[src/rtl/noc_switch_allocator.sv]
// Switch allocator: round-robin per output, grants gated by downstream credits; outputs registered, 1-cycle latency.
// Backpressure: no grant while an output's credit count is zero; requesters hold until their grant bit is seen.
module noc_switch_allocator #(
  parameter int BUF_DEPTH = 4,
  parameter int CW        = 3
) (
  input  logic        clk_i,
  input  logic        rst_i,
  input  logic [4:0]  req_valid_i,
  input  logic [14:0] req_port_addr_i,
  input  logic [4:0]  credit_en_i,
  output logic [4:0]  grant_o,
  output logic [14:0] xbar_sel_o,
  output logic [4:0]  xbar_vld_o,
  output logic [4:0]  credit_avail_o
);

  localparam int NP = 5;

  logic [NP-1:0][CW-1:0] credit_q, credit_d;
  logic [NP-1:0][2:0]    rr_ptr_q, rr_ptr_d;
  logic [NP-1:0][2:0]    sel_q, sel_d;
  logic [NP-1:0][NP-1:0] elig;      // [output][input]
  logic [NP-1:0]         out_gnt;
  logic [NP-1:0][2:0]    win_idx;
  logic [NP-1:0]         in_gnt;
  logic [NP-1:0]         avail_d;
  logic [3:0]            scan;

  // Codes 5-7 never match an output index, so illegal requests drop out here.
  always_comb begin
    elig = '0;
    for (int o = 0; o < NP; o++) begin
      for (int p = 0; p < NP; p++) begin
        elig[o][p] = req_valid_i[p] && (req_port_addr_i[3*p +: 3] == 3'(o)) && !grant_o[p];
      end
    end
  end

  always_comb begin
    out_gnt = '0;
    win_idx = '0;
    in_gnt  = '0;
    scan    = '0;
    for (int o = 0; o < NP; o++) begin
      for (int k = 0; k < NP; k++) begin
        scan = {1'b0, rr_ptr_q[o]} + 4'(k);
        if (scan >= 4'd5) scan = scan - 4'd5;
        if (!out_gnt[o] && (credit_q[o] != '0) && elig[o][scan[2:0]]) begin
          out_gnt[o] = 1'b1;
          win_idx[o] = scan[2:0];
        end
      end
      if (out_gnt[o]) in_gnt[win_idx[o]] = 1'b1;
    end
  end

  always_comb begin
    credit_d = credit_q;
    rr_ptr_d = rr_ptr_q;
    sel_d    = sel_q;
    avail_d  = '0;
    for (int o = 0; o < NP; o++) begin
      if (out_gnt[o]) begin
        sel_d[o]    = win_idx[o];
        rr_ptr_d[o] = (win_idx[o] == 3'd4) ? 3'd0 : win_idx[o] + 3'd1;
      end
      // A return arriving at full count is dropped rather than overflowing.
      if (out_gnt[o] && !credit_en_i[o]) begin
        credit_d[o] = credit_q[o] - CW'(1);
      end else if (!out_gnt[o] && credit_en_i[o] && (credit_q[o] != CW'(BUF_DEPTH))) begin
        credit_d[o] = credit_q[o] + CW'(1);
      end
      avail_d[o] = (credit_d[o] != '0);
    end
  end

  always_ff @(posedge clk_i) begin
    if (rst_i) begin
      grant_o        <= '0;
      xbar_vld_o     <= '0;
      sel_q          <= '0;
      rr_ptr_q       <= '0;
      credit_avail_o <= '1;
      for (int o = 0; o < NP; o++) credit_q[o] <= CW'(BUF_DEPTH);
    end else begin
      grant_o        <= in_gnt;
      xbar_vld_o     <= out_gnt;
      sel_q          <= sel_d;
      rr_ptr_q       <= rr_ptr_d;
      credit_avail_o <= avail_d;
      credit_q       <= credit_d;
    end
  end

  assign xbar_sel_o = sel_q;

endmodule

[config.mk]
export PLATFORM = ihp-sg13g2
export DESIGN_NAME = noc_switch_allocator
export DESIGN_NICKNAME = d
export VERILOG_FILES = /design/src/rtl/noc_switch_allocator.sv
export SDC_FILE = /design/constraint.sdc
export NUM_CORES = 1
export LEC_CHECK = 0
export ABC_AREA = 1
export BUFFER_PORTS_ARGS = -buffer_cell sg13g2_buf_2
export CORE_MARGIN = 30
export CORE_UTILIZATION = 65
export DETAILED_ROUTE_END_ITERATION = 6
export PLACE_DENSITY = 0.84
export REMOVE_ABC_BUFFERS = 1
export SYNTH_ARGS = -nofsm -noshare
export SYNTH_HDL_FRONTEND = slang
export SYNTH_SLANG_ARGS = --single-unit
export TNS_END_PERCENT = 30
[constraint.sdc]
create_clock -name clk_i -period 2.7 [get_ports clk_i]
set_input_delay 0 -clock clk_i [delete_from_list [all_inputs] [get_ports clk_i]]
set_output_delay 0 -clock clk_i [all_outputs]
set_load 0.05 [all_outputs]
==> impl_metrics.csv, run 1 <==
group,metric,value,unit
worst_setup_path,cp.depth,20,
place,placed_cell_area,11700,um2
worst_setup_path,crit_required,2900,ps
floorplan,pin_count,57,
worst_setup_path,worstPathArrival,2350,ps
timing,max_freq,465,MHz
flow_run,cap_violations,0,
place,hpwl,19700,um
grt,overflow,0,
logic_synthesis,yosys.area_share.simple,48.6,%
worst_setup_path,rrSetupSlack,550,ps
grt,grt_first_pass_wirelength,38400,um
grt,grt_max_degree,17,
worst_setup_path,path_buf_inv,4,
finish,nFillCells,942,
timing,max-slew-margin-rel,85.8,%
status,outcome,"finished, violations left",
logic_synthesis,synthMuxAreaShare,0,%
floorplan,die_h,191,um
timing,min_period,2150,ps
finish,antennaDiodeCount,0,
worst_setup_path,endpoint_kind,"flip-flop",
cts,clock-root-buffer,"buf_4",
timing,drv_slew,0,
logic_synthesis,synthTopCellsByArea,"dfrbpq_1 26%, nand2_1 17%, nor2_1 9.0%",
routing,dr.pass1.iters,5,
worst_setup_path,crit_family,"simple AND/OR/NAND/NOR gates",
logic_synthesis,synth_cells,1046,
cts,cts_tree,"done",
worst_setup_path,worstRegToRegCells,20,
worst_setup_path,slowest_stage,"dfrbpq_1",
status,violations,"fanout limit",
worst_setup_path,critPathLaunch,"rr_ptr_q[11]",
routing,drt_iter0_drc,356,
cts,postCtsSetupRepairBufs,0,
routing,avgRoutedWirePerCell,20.3,um
timing,fin_skew,5.12,ps
logic_synthesis,syn_area,11100,um2
logic_synthesis,synth_xor_area_share,1.83,%
logic_synthesis,yosysWarnings,1,
timing,timing.setup.tns,0,ps
timing,timing.final.hold_violations,0,
grt,gr-usage-all-layers,8.89,%
worst_setup_path,r2r-start,"rr_ptr_q[11]",
cts,clockBufferDepth,2,
logic_synthesis,synthTopCellsByCount,"264 x nand2_1, 138 x nor2_1, 134 x inv_1, 100 x nand3_1, 83 x a21oi_1",
timing,drv_fanout,1,
logic_synthesis,ys_seq_area_share,26.5,%
logic_synthesis,syn_avg_cell_area,10.6,um2
hold_path,holdCritPathClass,"in2reg",
worst_setup_path,endpoint,"credit_avail_o[3]",
timing,rsz0062_at_grt,"no",
place,portBuffers,56,
worst_setup_path,critical_path.max_stage_delay,230,ps
logic_synthesis,synth_compound_area_share,11.8,%
routing,via_per_inst,5.77,
logic_synthesis,ys_seq_elements,60,
logic_synthesis,synth.distinct_cells,33,
timing,finalCritPeriodShare,79.6,%
logic_synthesis,synth_comb_area_leader,"simple AND/OR/NAND/NOR gates",
place,globalplace.congestion,0.519,
cts,path_clk_slew,30,ps
routing,num_vias,6766,
grt,grt_pass1_vias,6506,
routing,drc,0,
routing,wl,23800,um
floorplan,start_util,66.4,%
floorplan,num_rows,34,
grt,antenna_found_initial,0,
finish,areaGrowthSynthToFinish,10.2,%
worst_setup_path,path_common_cell,"nand2_1",
logic_synthesis,synth_top_area_share,26.5,%
cts,numClockSinks,60,
cts,ctsResizeCount,0,
cts,clock_latency,330,ps
worst_setup_path,cp_cell_sequence,"inv_2 -> nand2_2 -> inv_2 -> nor2_2 -> nand2_2 -> a21oi_1 -> nor2_1 -> nand3_1 -> inv_1 -> a21oi_2 -> nand3_1 -> nor2b_2 -> buf_1 -> nand3_1 -> nand2_2 -> nand2_1 -> nand2_1 -> nand2_1 -> nor2_2 -> nand2_1",
worst_setup_path,criticalPathCategory,"reg2reg",
timing,finalSetupViolations,0,
cts,htree_levels,4,
floorplan,tap-cell-count,0,
worst_setup_path,cp_max_fo,6,
routing,ant_nets,0,
finish,layout.nets,1197,
floorplan,die-area,36400,um2
timing,tightestPinTransition,356,ps
logic_synthesis,yosys.area.top_type,"dfrbpq_1",
finish,drive_above_1_share,12.5,%
finish,fin_area,12200,um2
logic_synthesis,synth_ff_type,"dfrbpq_1",
floorplan,fp.dieW,191,um
floorplan,core_area,16700,um2
logic_synthesis,synth.most_common_cell,"nand2_1",
worst_setup_path,r2r_end,"credit_avail_o[3]",
cts,cts_made_buffers,17,
worst_setup_path,worstSetupStartpointType,"flip-flop",
-- worst reg2reg max path, delay by kind of cell, from the launching register on --
kind | cells | stage delay (ps)
AND/OR/NAND/NOR | 14 | 1250
AO/OA/AOI/OAI | 2 | 230
flip-flops | 1 | 230
buffers and inverters | 4 | 310
-- cells in the final DEF (no fill, tap or decap), types with 6 or more instances in the layout --
| cell | Yosys | final |
|---|---|---|
| nand2_2 | 21 | 21 |
| xnor2_1 | 12 | 12 |
| nor3_1 | 28 | 28 |
| o21ai_1 | 39 | 39 |
| nor2b_1 | 29 | 29 |
| nor3_2 | 8 | 8 |
| dfrbpq_1 | 60 | 60 |
| buf_8 | 10 | 16 |
| buf_2 | 4 | 56 |
| a21oi_1 | 83 | 83 |
| a21oi_2 | 7 | 7 |
| tiehi | 1 | 60 |
| nand4_1 | 8 | 8 |
| buf_1 | 10 | 12 |
| and2_1 | 11 | 11 |
| nor2_1 | 138 | 138 |
| inv_2 | 17 | 17 |
| nand3_1 | 100 | 100 |
| inv_1 | 134 | 138 |
| nand2_1 | 264 | 264 |
| a22oi_1 | 6 | 6 |
| nor2_2 | 16 | 16 |
| nand2b_1 | 15 | 15 |
-- state kept, by name (all words and copies together) (netlist names) --
name and cells:
xbar_vld_o 5, rr_ptr_q 15, grant_o 5, xbar_sel_o 15, credit_q 15, credit_avail_o 5
-- repair_timing --
item / 4_1_cts / 5_1_grt
hold buffers: 5 / 0
setup endpoints to repair: 0 / 0
endpoints found under the hold margin: 11 / 0
-- per-stage QoR --
step                      cells  setup slack (ps)  util, %  hold WS [ps]
after detailed placement   1146               601     70.2           166
after floorplan            1078               914        -          52.7
after global placement     1146               603     70.2           164
after CTS                  1172               577     73.2          85.6
final                      1172               550     73.2           104
after global routing       1172               325     73.2           123
-- area by class of cell --
type	count	area (um2)	area share [%]
multi-input cells	806	6910	56.5
flip-flops and latches	60	2940	24.0
inverters	152	864	7.06
repair buffers	73	677	5.53
tie cells	60	435	3.56
clock buffers	17	392	3.20
clock inverters	4	21.8	0.178
-- worst min-delay path by stage --
stage / startpoint / end / slack [ps] / cells after the start
2_1_floorplan: rst_i / credit_q[12] / 50 / 1
3_3_place_gp: rst_i / xbar_sel_o[2] / 160 / 2
3_5_place_dp: rst_i / xbar_sel_o[2] / 170 / 2
4_1_cts: credit_en_i[0] / credit_q[0] / 90 / 6
5_1_grt: credit_en_i[0] / credit_avail_o[0] / 120 / 7
6_report: credit_en_i[0] / credit_avail_o[0] / 100 / 7
-- per-layer routing --
layer	routed length, um	track usage [%]
Metal2	12200	22.4
Metal3	10200	13.8
Metal4	1390	0.342
Metal5	13	0
-- logic make-up (layout without fill, tap and decap cells) --
logic type / after synthesis / in the layout
flip-flops: 60 / 60
other: 1 / 60
XOR/XNOR: 14 / 14
AND/OR/NAND/NOR: 654 / 654
buffers and inverters: 179 / 246
AO/OA/AOI/OAI: 138 / 138
Power of run 1 is not shown: default switching activity piles up to over one toggle a cycle in this logic, so the estimate is an artifact.
==> run 2: changes to the inputs <==
- ABC_AREA: 1 -> 0
- CORE_UTILIZATION: 65 -> 58
- PLACE_DENSITY: 0.84 -> 0.78
- clock period: 2.7 -> 1.9 ns (I/O delays scaled with it)
==> impl_metrics.csv, run 2 <==
group,metric,value,unit
status,outcome,"finished, violations left",
status,violations,"fanout limit, setup timing",
timing,max-slew-margin-rel,87.1,%
logic_synthesis,ys_seq_area_share,21.6,%
worst_setup_path,worstSetupStartpointType,"flip-flop",
routing,avgRoutedWirePerCell,25.2,um
cts,clock_latency,300,ps
timing,max_freq,455,MHz
logic_synthesis,synth.distinct_cells,42,
place,portBuffers,56,
place,place_ws,-225,ps
place,globalplace.congestion,0.533,
floorplan,core_area,23100,um2
worst_setup_path,crit_required,2080,ps
logic_synthesis,synthTopCellsByCount,"99 x nor2_1, 90 x a21oi_1, 70 x nand2_1, 60 x dfrbpq_1, 60 x o21ai_1",
power,irDropWorstVdd,0.0133,V
floorplan,fp.dieW,213,um
cts,clockBufferDepth,2,
power,power.density,678,nW/um2
finish,layout.nets,1535,
hold_path,holdCritPathClass,"in2reg",
timing,timing.final.hold_violations,0,
routing,via_per_inst,6.61,
routing,num_vias,9975,
grt,grt_pass1_vias,9062,
floorplan,pin_count,57,
finish,antennaDiodeCount,0,
cts,clock-root-buffer,"buf_8",
routing,ant_nets,0,
floorplan,start_util,58.8,%
cts,cts_made_buffers,17,
logic_synthesis,yosys.area.top_type,"dfrbpq_1",
floorplan,tap-cell-count,0,
timing,drv_fanout,1,
grt,grt_max_degree,17,
logic_synthesis,syn_area,13600,um2
routing,drc,0,
timing,finalSetupViolations,50,
finish,final_cell_mix,"316 x buf_1, 120 x buf_2, 96 x nor2_1",
power,leakage,461,nW
worst_setup_path,endpoint_kind,"flip-flop",
grt,grt_first_pass_wirelength,56800,um
place,hpwl,28100,um
logic_synthesis,synth_ff_type,"dfrbpq_1",
logic_synthesis,ys_seq_elements,60,
floorplan,num_rows,40,
floorplan,die-area,45400,um2
finish,utilization,76.5,%
cts,numClockSinks,60,
timing,drv_slew,0,
timing,rsz0062_at_grt,"yes",
routing,wl,38000,um
timing,setup_slack,-298,ps
cts,htree_levels,4,
finish,areaGrowthSynthToFinish,30.0,%
timing,min_period,2200,ps
worst_setup_path,cp_max_fo,4,
power,total_power,12.0,mW
finish,drive_above_1_share,18.9,%
logic_synthesis,synth.most_common_cell,"nor2_1",
worst_setup_path,worstPathArrival,2380,ps
floorplan,die_h,213,um
flow_run,cap_violations,0,
logic_synthesis,yosysWarnings,1,
routing,dr.pass1.iters,6,
cts,path_clk_slew,30,ps
worst_setup_path,criticalPathCategory,"reg2reg",
cts,cts_tree,"done",
logic_synthesis,synthTopCellsByArea,"dfrbpq_1 22%, a21oi_1 6.0%, nor2_1 5.3%",
grt,overflow,0,
timing,finalCritPeriodShare,116,%
logic_synthesis,synth_cells,1085,
logic_synthesis,syn_avg_cell_area,12.5,um2
timing,fin_skew,2.71,ps
grt,antenna_found_initial,0,
logic_synthesis,synth_top_area_share,21.6,%
timing,tightestPinTransition,322,ps
routing,drt_iter0_drc,1074,
grt,gr-usage-all-layers,10.5,%
finish,final_common_cell,"buf_1",
run 2: cell count changes in the layout (fill, tap and decap cells not counted), moves of 34 or more:
cell | before | now
buf_2 | 56 | 120
nand3_1 | 100 | 45
inv_1 | 138 | 30
a221oi_1 | 0 | 34
buf_1 | 12 | 316
nor2_1 | 138 | 96
nand2_1 | 264 | 70
run 2: final cells by class:
cell class / count / area, um2
fillers: 1053 / 5420
tie cells: 60 / 435
repair buffers: 474 / 4100
inverters: 33 / 192
flip-flops and latches: 60 / 2950
clock buffers: 17 / 749
multi-input cells: 862 / 9210
clock inverters: 4 / 21.8
run 2: final timing paths:
check,from,end,slack [ps],cells past startpoint
worst min register to register,xbar_sel_o[12],xbar_sel_o[12],300,2
worst max register to register,grant_o[1],grant_o[4],-300,17
worst min-delay path,credit_en_i[3],credit_q[9],40,4
worst max-delay path,grant_o[1],grant_o[4],-300,17
run 2: critical path, cell delays in order, from the launching register on:
cell	delay, ps
dfrbpq_2	190
buf_1	70
nand2b_2	130
nor4_2	170
buf_2	130
a21oi_2	40
a221oi_1	210
a22oi_1	180
buf_1	120
nor2_2	70
buf_2	90
buf_1	90
a21oi_2	60
a221oi_1	100
buf_2	130
buf_8	80
and4_1	160
a21oi_2	70
run 2: through the flow:
step	area [um2]	TNS [ps]	cells	hold WS, ps
finish	17700	-5710	1510	39.9
global route	17700	-11750	1510	22.5
CTS	17200	-1760	1485	12.7
detailed placement	15900	-3790	1433	222
global placement	15900	-1460	1433	210
floorplan	12500	-6090	1015	50.4
run 2: kinds of logic after synthesis:
logic type	after synthesis	synth area share, %
AO/OA/AOI/OAI	252	19.5
XOR/XNOR	18	1.92
buffers and inverters	162	12.4
flip-flops	60	21.6
multiplexers	20	3.55
other	1	0.0534
AND/OR/NAND/NOR	572	40.9
run 2: per-layer routing:
layer   global-route usage [%]  vias to the layer above  routed length, um
Metal2                    27.2                     4386              18200
Metal4                    1.64                       34               5280
Metal1                       -                     4700                  -
Metal3                    14.8                      855              14400
Metal5                       0                        -                128
run 2: repair_timing:
item / 4_1_cts / 5_1_grt
gates resized for setup: 42 / 57
setup endpoints to repair: 44 / 58
setup buffers: 28 / 29
pin swaps: 33 / 62
hold buffers: 3 / 0
endpoints found under the hold margin: 3 / 0
run 2: power breakdown:
part           internal, mW  total, mW  switching, mW
registers              2.32       2.52          0.201
clock network          1.26       1.77          0.503
logic                  3.47       7.68           4.21
total                  7.06       12.0           4.91
Power figures use the tool's default switching activity.
==> run 3: changes to the inputs <==
- CORE_UTILIZATION: 58 -> 65
- PLACE_DENSITY: 0.78 -> 0.83
- clock period: 1.9 -> 2.8 ns (I/O delays scaled with it)
==> impl_metrics.csv, run 3 (synthesis results as in run 2) <==
group,metric,value,unit
timing,timing.final.hold_violations,0,
worst_setup_path,crit_required,2960,ps
cts,clock_latency,300,ps
timing,drv_fanout,1,
worst_setup_path,worstSetupStartpointType,"flip-flop",
routing,ant_nets,0,
power,p_int,3.96,mW
floorplan,core_area,20700,um2
power,combPwrFrac,57.1,%
timing,timing.setup.tns,0,ps
routing,dr.pass1.iters,5,
timing,max-slew-margin-rel,83.3,%
cts,path_clk_slew,30,ps
place,placed_cell_area,13700,um2
grt,grt_pass1_vias,7780,
floorplan,die_h,205,um
timing,drv_slew,0,
grt,grt_first_pass_wirelength,49300,um
finish,layout.nets,1214,
power,leakage,451,nW
power,power.density,472,nW/um2
timing,min_period,2530,ps
routing,drt_iter0_drc,745,
timing,rsz0062_at_grt,"no",
cts,cts_made_buffers,17,
worst_setup_path,criticalPathCategory,"reg2reg",
finish,fin_area,14500,um2
finish,antennaDiodeCount,0,
grt,overflow,0,
power,clkPwrFrac,17.5,%
routing,avgRoutedWirePerCell,26.5,um
floorplan,fp.dieW,205,um
floorplan,die-area,41800,um2
cts,postCtsSetupRepairBufs,0,
hold_path,holdPathEnd,"credit_q[6]",
place,globalplace.congestion,0.513,
flow_run,cap_violations,0,
power,swShare,42.3,%
place,dp_cells,1163,
timing,finalSetupViolations,0,
worst_setup_path,r2r_end,"rr_ptr_q[6]",
finish,nFillCells,1085,
power,total_power,6.86,mW
status,outcome,"finished, violations left",
floorplan,tap-cell-count,0,
power,seq_power_share,25.4,%
cts,cts_tree,"done",
power,irDropWorstVdd,0.00841,V
floorplan,start_util,65.7,%
finish,areaGrowthSynthToFinish,7.13,%
worst_setup_path,cp_max_fo,7,
routing,wl,31500,um
grt,grt_max_degree,17,
power,switching_power,2.90,mW
timing,tightestPinTransition,419,ps
hold_path,holdCritPathClass,"in2reg",
place,portBuffers,56,
worst_setup_path,worstPathArrival,2690,ps
cts,htree_levels,4,
place,hpwl,24800,um
finish,finalNonFillerCells,1189,
finish,utilization,70.3,%
floorplan,pin_count,57,
timing,finalCritPeriodShare,90.3,%
timing,fin_skew,21.9,ps
worst_setup_path,endpoint_kind,"flip-flop",
routing,via_per_inst,7.01,
worst_setup_path,rrSetupSlack,270,ps
finish,final_common_cell,"nor2_1",
routing,drc,0,
status,violations,"fanout limit",
worst_setup_path,r2r-start,"grant_o[3]",
timing,max_freq,396,MHz
hold_path,min_from,"credit_en_i[2]",
grt,gr-usage-all-layers,9.86,%
cts,clock-root-buffer,"buf_8",
timing,setup_slack,273,ps
cts,numClockSinks,60,
timing,holdWs,47.4,ps
place,place_ws,365,ps
cts,clockBufferDepth,2,
floorplan,num_rows,38,
routing,num_vias,8333,
grt,antenna_found_initial,0,
finish,final_cell_mix,"99 x nor2_1, 91 x buf_1, 90 x a21oi_1",
finish,drive_above_1_share,11.6,%
hold_path,holdPathStages,5,
worst_setup_path,worstRegToRegCells,12,
==> run 3: changes by cell type in the layout (fill, tap and decap cells not counted), sizes merged <==
cell and delta:
buf -323, dlygate4sd3 +2
==> run 3: worst max-delay path, cell delays in order (launching register included) <==
cell and delay, ps:
dfrbpq_1 190, nand2b_2 170, buf_1 160, nor3_2 260
a21oi_2 120, a221oi_1 340, a22oi_1 210, nor2_2 120
nor2b_2 60, a221oi_1 360, and2_1 190, mux2_1 110
nor2b_2 100
==> run 3: routing by layer <==
layer / GRT usage, % / vias up / wire (um)
Metal1: - / 4041 / -
Metal2: 25.3 / 3807 / 15200
Metal3: 15.0 / 471 / 13400
Metal4: 0.400 / 14 / 2820
Metal5: 0 / - / 96
==> run 3: layout make-up <==
| type | instances | area, um2 | share of cell area, % |
|---|---|---|---|
| clock buffers | 17 | 749 | 5.15 |
| clock inverters | 4 | 21.8 | 0.150 |
| inverters | 33 | 191 | 1.31 |
| multi-input cells | 862 | 8950 | 61.5 |
| flip-flops and latches | 60 | 2940 | 20.2 |
| tie cells | 60 | 435 | 2.99 |
| repair buffers | 153 | 1260 | 8.65 |
==> run 3: worst max-delay path by stage <==
| stage | startpoint | to | slack, ps | cells past startpoint |
|---|---|---|---|---|
| 2_1_floorplan | rr_ptr_q[12] | grant_o[2] | 510 | 11 |
| 3_3_place_gp | grant_o[3] | rr_ptr_q[6] | 410 | 12 |
| 3_5_place_dp | grant_o[3] | grant_o[1] | 360 | 12 |
| 4_1_cts | grant_o[3] | rr_ptr_q[6] | 330 | 12 |
| 5_1_grt | grant_o[3] | rr_ptr_q[6] | 90 | 12 |
| 6_report | grant_o[3] | rr_ptr_q[6] | 270 | 12 |
==> run 3: repair_timing <==
| action | CTS | global route |
|---|---|---|
| resized for setup | 0 | 0 |
| hold buffers | 3 | 2 |
| hold endpoints to repair | 4 | 2 |
==> run 3: power groups by stage <==
stage	combinational (mW)	clock, mW	sequential (mW)
after floorplan	2.47	0	2.03
after global placement	3.77	0	1.74
after detailed placement	3.84	0	1.75
after CTS	3.87	1.22	1.74
after global routing	4.29	1.26	1.77
final	3.92	1.20	1.74
